File: src/rtl/iopad_ctrl_pkg.sv
// rtl/iopad_ctrl_pkg.sv - shared types and defaults for the iopad direction sequencer
// Contents: FSM state enum, arbitration priority encoding (WR=0, RD=1),
//   default parameter values and a small max helper for counter sizing.
package iopad_ctrl_pkg;

  typedef enum logic [2:0] {
    ST_IDLE   = 3'd0,
    ST_DRIVE  = 3'd1,
    ST_TURN   = 3'd2,
    ST_SWAIT  = 3'd3,
    ST_SAMPLE = 3'd4
  } state_e;

  typedef enum logic {
    PRIO_WR = 1'b0,
    PRIO_RD = 1'b1
  } prio_e;

  localparam int DW_DEF         = 8;
  localparam int TURN_CYC_DEF   = 2;
  localparam int SAMPLE_DLY_DEF = 1;

  function automatic int max2(input int a, input int b);
    return (a > b) ? a : b;
  endfunction

endpackage

File: src/rtl/iopad_rr_arb.sv
// rtl/iopad_rr_arb.sv - two-requester round-robin arbiter (write vs read)
// Ports:
//   wr_req, rd_req : requests
//   prio           : side that wins a tie
//   gnt_wr, gnt_rd : one-hot (or zero) grant
//   prio_nxt       : priority after this decision; a grant hands priority
//                    to the other side, no grant leaves it unchanged
module iopad_rr_arb
  import iopad_ctrl_pkg::*;
(
  input  logic  wr_req,
  input  logic  rd_req,
  input  prio_e prio,
  output logic  gnt_wr,
  output logic  gnt_rd,
  output prio_e prio_nxt
);

  always_comb begin
    gnt_wr   = wr_req && (!rd_req || (prio == PRIO_WR));
    gnt_rd   = rd_req && (!wr_req || (prio == PRIO_RD));
    prio_nxt = prio;
    if (gnt_wr) begin
      prio_nxt = PRIO_RD;
    end else if (gnt_rd) begin
      prio_nxt = PRIO_WR;
    end
  end

endmodule

File: src/rtl/iopad_dir_ctrl.sv
// rtl/iopad_dir_ctrl.sv - direction sequencer for a bidirectional iopad bank
// Shares one DW-wide pad bank between a write requester (drives the pad) and a
// read requester (samples the pad), with bus turnaround after writes and
// round-robin arbitration. All pad controls and handshakes are registered.
// Optional build macro: IOPAD_DRV_MASK_EN adds wr_mask, a per-bit drive enable
//   held with wr_data; released bits drive 0 on pad_dout.
// Ports:
//   clk, rst              : clock, synchronous active-high reset
//   wr_req/wr_data/wr_ack : write request, data, 1-cycle accept pulse
//   rd_req/rd_valid/rd_data : read request, 1-cycle valid pulse, captured data
//   pad_din               : pad input value
//   pad_dout/pad_dout_en  : pad output value and per-bit output enable
//   busy                  : sequencer not idle
module iopad_dir_ctrl
  import iopad_ctrl_pkg::*;
#(
  parameter int DW         = DW_DEF,
  parameter int TURN_CYC   = TURN_CYC_DEF,
  parameter int SAMPLE_DLY = SAMPLE_DLY_DEF
) (
  input  logic          clk,
  input  logic          rst,
  input  logic          wr_req,
  input  logic [DW-1:0] wr_data,
`ifdef IOPAD_DRV_MASK_EN
  input  logic [DW-1:0] wr_mask,
`endif
  output logic          wr_ack,
  input  logic          rd_req,
  output logic          rd_valid,
  output logic [DW-1:0] rd_data,
  input  logic [DW-1:0] pad_din,
  output logic [DW-1:0] pad_dout,
  output logic [DW-1:0] pad_dout_en,
  output logic          busy
);

  localparam int CW = $clog2(max2(TURN_CYC, SAMPLE_DLY) + 1);

  state_e        state_q, state_d;
  prio_e         prio_q, prio_d;
  logic [CW-1:0] cnt_q, cnt_d;
  logic [DW-1:0] rd_data_q, rd_data_d;
  logic [DW-1:0] pad_dout_q, pad_dout_d;
  logic [DW-1:0] pad_dout_en_q, pad_dout_en_d;
  logic          wr_ack_q, wr_ack_d;
  logic          rd_valid_q, rd_valid_d;

  logic          gnt_wr, gnt_rd;
  prio_e         prio_nxt;
  logic [DW-1:0] drv_en;
  logic          wr_go, rd_go;

`ifdef IOPAD_DRV_MASK_EN
  assign drv_en = wr_mask;
`else
  assign drv_en = '1;
`endif

  iopad_rr_arb u_arb (
    .wr_req   (wr_req),
    .rd_req   (rd_req),
    .prio     (prio_q),
    .gnt_wr   (gnt_wr),
    .gnt_rd   (gnt_rd),
    .prio_nxt (prio_nxt)
  );

  // Outputs are computed for the state being entered, so the registered pad
  // controls line up with the state they belong to.
  always_comb begin
    state_d       = state_q;
    prio_d        = prio_q;
    cnt_d         = cnt_q;
    rd_data_d     = rd_data_q;
    pad_dout_d    = '0;
    pad_dout_en_d = '0;
    wr_ack_d      = 1'b0;
    rd_valid_d    = 1'b0;
    wr_go         = 1'b0;
    rd_go         = 1'b0;

    case (state_q)
      ST_IDLE: begin
        if (gnt_wr) begin
          wr_go = 1'b1;
        end else if (gnt_rd) begin
          rd_go = 1'b1;
        end
      end
      ST_DRIVE: begin
        // wr_req still high in the ack cycle is the next word; keep driving
        // without turnaround unless the read side wins the tie.
        if (gnt_wr) begin
          wr_go = 1'b1;
        end else begin
          state_d = ST_TURN;
          cnt_d   = CW'(TURN_CYC);
        end
      end
      ST_TURN: begin
        if (cnt_q == CW'(1)) begin
          state_d = ST_IDLE;
        end else begin
          cnt_d = cnt_q - CW'(1);
        end
      end
      ST_SWAIT: begin
        if (cnt_q == CW'(1)) begin
          state_d = ST_SAMPLE;
        end else begin
          cnt_d = cnt_q - CW'(1);
        end
      end
      ST_SAMPLE: begin
        rd_data_d  = pad_din;
        rd_valid_d = 1'b1;
        state_d    = ST_IDLE;
      end
      default: begin
        state_d = ST_IDLE;
      end
    endcase

    if (wr_go) begin
      state_d       = ST_DRIVE;
      prio_d        = prio_nxt;
      wr_ack_d      = 1'b1;
      pad_dout_en_d = drv_en;
      pad_dout_d    = wr_data & drv_en;
    end
    if (rd_go) begin
      state_d = ST_SWAIT;
      prio_d  = prio_nxt;
      cnt_d   = CW'(SAMPLE_DLY);
    end
  end

  always_ff @(posedge clk) begin
    if (rst) begin
      state_q       <= ST_IDLE;
      prio_q        <= PRIO_WR;
      cnt_q         <= '0;
      rd_data_q     <= '0;
      pad_dout_q    <= '0;
      pad_dout_en_q <= '0;
      wr_ack_q      <= 1'b0;
      rd_valid_q    <= 1'b0;
    end else begin
      state_q       <= state_d;
      prio_q        <= prio_d;
      cnt_q         <= cnt_d;
      rd_data_q     <= rd_data_d;
      pad_dout_q    <= pad_dout_d;
      pad_dout_en_q <= pad_dout_en_d;
      wr_ack_q      <= wr_ack_d;
      rd_valid_q    <= rd_valid_d;
    end
  end

  assign wr_ack      = wr_ack_q;
  assign rd_valid    = rd_valid_q;
  assign rd_data     = rd_data_q;
  assign pad_dout    = pad_dout_q;
  assign pad_dout_en = pad_dout_en_q;
  assign busy        = (state_q != ST_IDLE);

endmodule
File: config.mk
export PLATFORM = ihp-sg13g2
export DESIGN_NAME = iopad_dir_ctrl
export DESIGN_NICKNAME = d
export VERILOG_FILES = /design/src/rtl/iopad_ctrl_pkg.sv /design/src/rtl/iopad_rr_arb.sv /design/src/rtl/iopad_dir_ctrl.sv
export SDC_FILE = /design/constraint.sdc
export NUM_CORES = 1
export LEC_CHECK = 0
export BUFFER_PORTS_ARGS = -buffer_cell sg13g2_buf_1
export CAP_MARGIN = 20
export CELL_PAD_IN_SITES_DETAIL_PLACEMENT = 0
export CELL_PAD_IN_SITES_GLOBAL_PLACEMENT = 1
export CORE_MARGIN = 24
export CORE_UTILIZATION = 38
export CTS_CLUSTER_SIZE = 5
export DETAILED_ROUTE_END_ITERATION = 6
export PLACE_DENSITY = 0.84
export RECOVER_POWER = 50
export SYNTH_ARGS = -nofsm -noshare
export SYNTH_HDL_FRONTEND = slang
export SYNTH_HIERARCHICAL = 1
export SYNTH_SLANG_ARGS = --single-unit
File: constraint.sdc
create_clock -name clk -period 1.4 [get_ports clk]
set_clock_uncertainty 0.2 [all_clocks]
set_input_delay 0 -clock clk [delete_from_list [all_inputs] [get_ports clk]]
set_output_delay 0 -clock clk [all_outputs]
set_load 0.03 [all_outputs]
==> out/metrics.csv, run 1 <==
metric,value,unit
Worst-Skew Late Latency,190,ps
vias in the first global route,998,
final number of max-transition violations,0,
Ys Warns,4,
Layout area overhead,43.2,%
end of the worst hold path,cnt_q[0]$_SDFFE_PP0P_,
antenna-violating nets left,0,
mean number of vias per cell,4.70,
cell chosen for the clock root,sg13g2_buf_4,
number of nets at the end of the flow,224,
largest family of logic cells by synthesized area,simple AND/OR/NAND/NOR gates,
FF-to-FF End,pad_dout[4]$_SDFF_PP0_,
die area,14500,µm²
HPWL Detailed,3320,µm
fraction of final layout cells with drive strength greater than 1,5.94,%
element type at the critical path start,register,
Die Y-Extent,120,µm
number of max-fanout violations in the final report,0,
Placed Instance Area,2390,µm²
unrepaired setup endpoints after global routing,no,
GRT Util Overall,4.39,%
proportion of netlist area held by the largest area contributor,59.2,%
number of distinct library cells after synthesis,23,
sequential standard cell area,1180,µm²
startpoint of the most critical hold path,rd_req,
critical setup path kind,reg -> reg,
GRT overflow,0,
total routed wirelength,4400,µm
H-Tree Level Count,2,
maximum number of pins on one net before global-route repair,9,
register bit count reported by yosys,24,
clock period minus worst slack,1310,ps
Comb pwr share,13.6,%
I/O pin total,47,
leading post-synthesis cells by cell area,"sg13g2_dfrbpq_1 (59%), sg13g2_a21oi_1 (6.4%), sg13g2_nand2b_1 (5.0%)",
"Cell Area, Synth",1980,µm²
crit end category,register,
Num CTS Buffers,5,
clock network fraction of design power,18.6,%
global placer's final weighted congestion,0.589,
library cell occupying the most area in the post-synthesis netlist,sg13g2_dfrbpq_1,
number of max-capacitance violations reported,0,
most instantiated cells after synthesis,"sg13g2_dfrbpq_1 (24), sg13g2_a21oi_1 (14), sg13g2_nand2_1 (12)",
Sum Neg Setup Slack,0,ps
cell internal pwr,0.00119,W
Chip Width,120,µm
final hold violation count,0,
effective utilization at floorplan,40.5,%
Num Clock Sinks,24,
drc violations,0,
final total power,0.00146,W
largest voltage drop on the vdd net,0.00581,V
final number of setup-violating endpoints,0,
maximum buffer depth of the clock tree,2,
Worst Max-Slew Pin Slew,181,ps
xor/xnor share of the synthesized area,0,%
number of antenna violations at the first check in global routing,0,
Post-Place Setup Slack,198,ps
mean cell area of the mapped netlist,18.0,µm²
data arrival time of the critical path,1190,ps
tap cell count,0,
# port buffers,46,
final design utilization,58.0,%
area of the core,4900,µm²
Switching Share,18.0,%
clock tree from TritonCTS,built,
Tightest Hold Check Type,in -> reg,
area of the multi-input gates,631,µm²
Worst Hold Path Cells,5,
normalized max-slew margin,92.8,%
share of the synthesized area in compound gates (AO/OA/AOI/OAI),9.50,%
post-synthesis sequential area ratio,59.2,%
result of the run,"complete, no violations",
worst reg2reg path depth,5,
row count,18,
first-pass GRT wire length,6730,µm
Reg power frac,67.8,%
power density over the cells,512,nW/µm²
f_max,0.763,GHz
Required @ worst endpoint,1280,ps
reg-to-reg setup timing slack,90,ps
overall via count from detail_route,949,
switching power total,0.000262,W
"post-synthesis share of cell area spent on and, or, nand and nor gates",20.8,%
RR Startpoint,prio_q$_SDFFE_PP0P_,
most common cell in the synthesized netlist,sg13g2_dfrbpq_1,
final cycle utilization of the critical path,93.6,%
dominant register cell in the synthesized netlist,sg13g2_dfrbpq_1,
routed len/inst,21.8,µm
fraction of synthesized area in multiplexers,0.914,%
number of instances in the synthesized netlist,110,
leakage power of the design,145,nW
largest driver fanout on the critical path,4,
fill cell total of the finished layout,269,
worst path setup slack after routing,90.2,ps
number of search-and-repair iterations in the first detailed-routing pass,4,
final antenna diode count,0,
number of DRC violations after detailed-routing iteration 0,49,
Clock Pin Slew Worst Setup and Hold Paths,40,ps
post-route cell area,2840,µm²
==> cell type report <==
type                       count  share of cell area (%)
inverter                       6                    1.34
tie                           24                    6.13
clock buffer                   5                    2.55
timing repair buffer          76                    26.4
sequential                    24                    41.4
multi-input combinational     67                    22.2
==> worst max-delay path by stage <==
stage | slack [ps] | from | depth (start not counted) | endpoint
5_1_grt | 10 | prio_q$_SDFFE_PP0P_ | 5 | pad_dout[4]$_SDFF_PP0_
3_3_place_gp | 210 | prio_q$_SDFFE_PP0P_ | 5 | pad_dout[6]$_SDFF_PP0_
3_5_place_dp | 200 | prio_q$_SDFFE_PP0P_ | 5 | pad_dout[1]$_SDFF_PP0_
4_1_cts | 20 | prio_q$_SDFFE_PP0P_ | 6 | state_q[0]$_SDFFE_PP0P_
2_1_floorplan | 290 | prio_q$_SDFFE_PP0P_ | 6 | prio_q$_SDFFE_PP0P_
6_report | 90 | prio_q$_SDFFE_PP0P_ | 5 | pad_dout[4]$_SDFF_PP0_
==> power by group through the flow <==
stage                     registers (W)  logic, W  clock network, W
after floorplan                 0.00101  0.000110                 0
after global placement         0.000996  0.000150                 0
after detailed placement       0.000997  0.000151                 0
after CTS                      0.000985  0.000196          0.000285
after global routing           0.000989  0.000217          0.000311
final                          0.000987  0.000198          0.000271
==> cells by family after synthesis <==
group	Yosys count
other	1
DFF	24
muxes	1
buffers and inverters	18
AOI/OAI and AO/OA	20
and+or+nand+nor	46
==> worst max-delay path: stages, from the launching register on <==
cell and delay (ps):
sg13g2_dfrbpq_2 200, sg13g2_a21oi_2 110, sg13g2_inv_1 80, sg13g2_nor4_2 130, sg13g2_and2_1 110, sg13g2_dlygate4sd3_1 360
==> layer usage <==
layer,track usage (%),up-vias,wire length [µm]
Metal1,-,531,-
Metal2,11.7,406,2520
Metal3,6.51,12,1840
Metal4,0,0,46
Metal5,0,-,0
==> flip-flops by register name, summed over array words and instances, names as in the netlist <==
register,cells
state_q,3
rd_valid,1
cnt_q,2
prio_q,1
rd_data,8
pad_dout,8
pad_dout_en,1
==> repair_timing <==
action	CTS	global route
setup buffers	0	1
resized for setup	0	5
hold buffers	22	1
hold endpoints to repair	24	1
setup endpoints to repair	0	3
==> cell usage in the layout (no fill, tap or decap), types with 2 or more instances in the layout <==
cell                  count
sg13g2_buf_4              5
sg13g2_dlygate4sd3_1     21
sg13g2_nand2_1           12
sg13g2_o21ai_1            4
sg13g2_tiehi             24
sg13g2_inv_1              5
sg13g2_a21oi_1           13
sg13g2_nor3_1             3
sg13g2_nor2b_1            4
sg13g2_nor2_1             2
sg13g2_dfrbpq_1          23
sg13g2_and2_1             8
sg13g2_buf_1             54
sg13g2_nand2b_1          11
==> stage by stage <==
step / hold slack (ps) / std cells
after floorplan: -113 / 133
after global placement: -52.5 / 174
after detailed placement: -52.3 / 174
after CTS: 43.3 / 201
after global routing: 50.8 / 202
final: 10.6 / 202
Power figures use the tool's default switching activity.
==> run 2: changes to the inputs <==
--- a/config.mk
+++ b/config.mk
@@ -10,10 +10,10 @@
 export CELL_PAD_IN_SITES_DETAIL_PLACEMENT = 0
 export CELL_PAD_IN_SITES_GLOBAL_PLACEMENT = 1
 export CORE_MARGIN = 24
-export CORE_UTILIZATION = 38
+export CORE_UTILIZATION = 34
 export CTS_CLUSTER_SIZE = 5
 export DETAILED_ROUTE_END_ITERATION = 6
-export PLACE_DENSITY = 0.84
+export PLACE_DENSITY = 0.8
 export RECOVER_POWER = 50
 export SYNTH_ARGS = -nofsm -noshare
 export SYNTH_HDL_FRONTEND = slang
==> constraint.sdc (replaced) <==
create_clock -name clk -period 1.12 [get_ports clk]
set_clock_uncertainty 0.2 [all_clocks]
set_input_delay 0 -clock clk [delete_from_list [all_inputs] [get_ports clk]]
set_output_delay 0 -clock clk [all_outputs]
set_load 0.03 [all_outputs]
==> run 2 against run 1 <==
The run now ends with negative hold slack, negative setup slack unresolved. Design area up 1.2%. Hold slack worse by 22 ps. Die area up 7.0%. First-iteration DRC count down 10%. Sequential share of layout area down 0.43 points. Sequential cell count unchanged. Clock-buffer cell count unchanged. Largest cell class unchanged. Highest routed layer unchanged.
==> out/metrics.csv, run 2 (synthesized netlist as in run 1, its figures left out) <==
metric,value,unit,change
final hold violation count,1,,+1
final design utilization,52.5,%,-5.5 points
# port buffers,46,,unchanged
f_max,0.851,GHz,+11%
number of DRC violations after detailed-routing iteration 0,44,,-10%
Placed Instances,180,,+3.4%
antenna-violating nets left,0,,unchanged
total routed wirelength,4560,µm,+3.5%
Die Y-Extent,124,µm,+3.4%
HPWL Detailed,3400,µm,+2.5%
fill cell total of the finished layout,319,,+19%
number of nets at the end of the flow,231,,+3.1%
largest voltage drop on the vdd net,0.00396,V,-32%
critical setup path kind,reg -> reg,,
cell chosen for the clock root,sg13g2_buf_4,,
leakage power of the design,178,nW,+23%
number of search-and-repair iterations in the first detailed-routing pass,4,,unchanged
failing checks,"negative hold slack, negative setup slack",,
worst path setup slack after routing,-54.9,ps,-145 ps
routed len/inst,21.8,µm,about the same
H-Tree Level Count,2,,unchanged
data arrival time of the critical path,1050,ps,-140 ps
highest-count cells in the layout ignoring fill and taps,"sg13g2_buf_1 (62), sg13g2_tiehi (24), sg13g2_dfrbpq_1 (22), sg13g2_dlygate4sd3_1 (17), sg13g2_a21oi_1 (13)",,
vias in the first global route,1005,,+0.70%
largest driver fanout on the critical path,3,,-1
overall via count from detail_route,996,,+5.0%
GRT overflow,0,,unchanged
maximum number of pins on one net before global-route repair,9,,unchanged
effective utilization at floorplan,36.2,%,-4.3 points
element type at the critical path start,register,,
GRT Util Overall,3.99,%,-0.40 points
final antenna diode count,0,,unchanged
tap cell count,0,,unchanged
number of max-capacitance violations reported,0,,unchanged
number of max-fanout violations in the final report,0,,unchanged
sequential standard cell area,1180,µm²,+0.15%
Clock Pin Slew Worst Setup and Hold Paths,40,ps,about the same
unrepaired setup endpoints after global routing,yes,,
fraction of final layout cells with drive strength greater than 1,8.61,%,+2.7 points
global placer's final weighted congestion,0.597,,+1.3%
maximum buffer depth of the clock tree,2,,unchanged
post-route cell area,2880,µm²,+1.2%
"most common cell after layout, fill and taps aside",sg13g2_buf_1,,
die area,15500,µm²,+7.0%
Worst-Skew Late Latency,190,ps,about the same
Num Clock Sinks,24,,unchanged
first-pass GRT wire length,6750,µm,+0.21%
Placed Instance Area,2440,µm²,+1.8%
final number of setup-violating endpoints,11,,+11
Hold WS,-11.4,ps,-22.0 ps
Chip Width,124,µm,+3.4%
clock period minus worst slack,1170,ps,-135 ps
Tightest Hold Check Type,in -> reg,,
row count,19,,+1
clock tree from TritonCTS,built,,
Worst Max-Slew Pin Slew,161,ps,-20.3 ps
mean number of vias per cell,4.77,,+1.4%
crit end category,register,,
I/O pin total,47,,unchanged
power density over the cells,635,nW/µm²,+24%
Required @ worst endpoint,1000,ps,-280 ps
Sum Neg Setup Slack,-179,ps,-179 ps
Final Non-Filler Cells,209,,+3.5%
final number of max-transition violations,0,,unchanged
Num CTS Buffers,5,,unchanged
drc violations,0,,unchanged
area of the core,5480,µm²,+12%
result of the run,"finished, violations left",,
Layout area overhead,45.0,%,
final cycle utilization of the critical path,105,%,+11 points
normalized max-slew margin,93.6,%,+0.81 points
area of the multi-input gates,637,µm²,+0.86%
number of antenna violations at the first check in global routing,0,,unchanged
-- run 2: cell types whose count changed in the layout (fill, tap and decap cells not counted), moves of 2 or more --
cell / delta
sg13g2_nand2_2: +2
sg13g2_dlygate4sd3_1: -4
sg13g2_nand2_1: -2
sg13g2_buf_1: +8
sg13g2_buf_2: +2
-- run 2: final timing paths --
check,endpoint,start,slack [ps],cells after the start
worst max-delay path,prio_q$_SDFFE_PP0P_,prio_q$_SDFFE_PP0P_,-50,6
worst min-delay path,pad_dout_en[6]$_SDFF_PP0_,wr_req,-10,7
worst max register to register,prio_q$_SDFFE_PP0P_,prio_q$_SDFFE_PP0P_,-50,6
worst min register to register,rd_data[7]$_SDFFE_PP0P_,rd_data[7]$_SDFFE_PP0P_,110,2
-- run 2: through the flow --
stage	power, W	setup slack [ps]
5_1_grt	0.00190	-131
4_1_cts	0.00182	-70.5
3_3_place_gp	0.00144	16.2
3_5_place_dp	0.00144	-59.1
2_1_floorplan	0.00140	11.2
6_report	0.00183	-54.9
-- run 2: where the power goes --
part / switching (W) / internal (W) / total, W
logic: 0.000137 / 0.000116 / 0.000252
registers: 0.0000233 / 0.00121 / 0.00123
clock network: 0.000177 / 0.000165 / 0.000342
-- run 2: area by class of cell --
cell class | count | area share, %
inverters | 6 | 1.39
clock buffers | 5 | 2.52
flip-flops and latches | 24 | 41.0
repair buffers | 83 | 26.9
tie cells | 24 | 6.05
multi-input cells | 67 | 22.1
-- run 2: worst max-delay path, stage by stage (launching register included) --
cell and delay, ps:
sg13g2_dfrbpq_2 190, sg13g2_buf_1 90, sg13g2_a21oi_2 70, sg13g2_buf_1 100
sg13g2_o21ai_1 150, sg13g2_mux2_1 190, sg13g2_nor2b_1 70
-- run 2: timing repair --
action,in CTS,in global routing
hold buffers,18,0
setup endpoints to repair,11,14
endpoints found under the hold margin,24,0
gates resized for setup,3,9
setup buffers,1,6
pin swaps,2,12
-- run 2: routing by layer --
metal / global-route usage [%] / wire, µm / vias to the layer above
Metal1: - / - / 546
Metal2: 10.0 / 2540 / 434
Metal3: 6.34 / 1980 / 16
Metal4: 0 / 39 / 0
Metal5: 0 / 0 / -
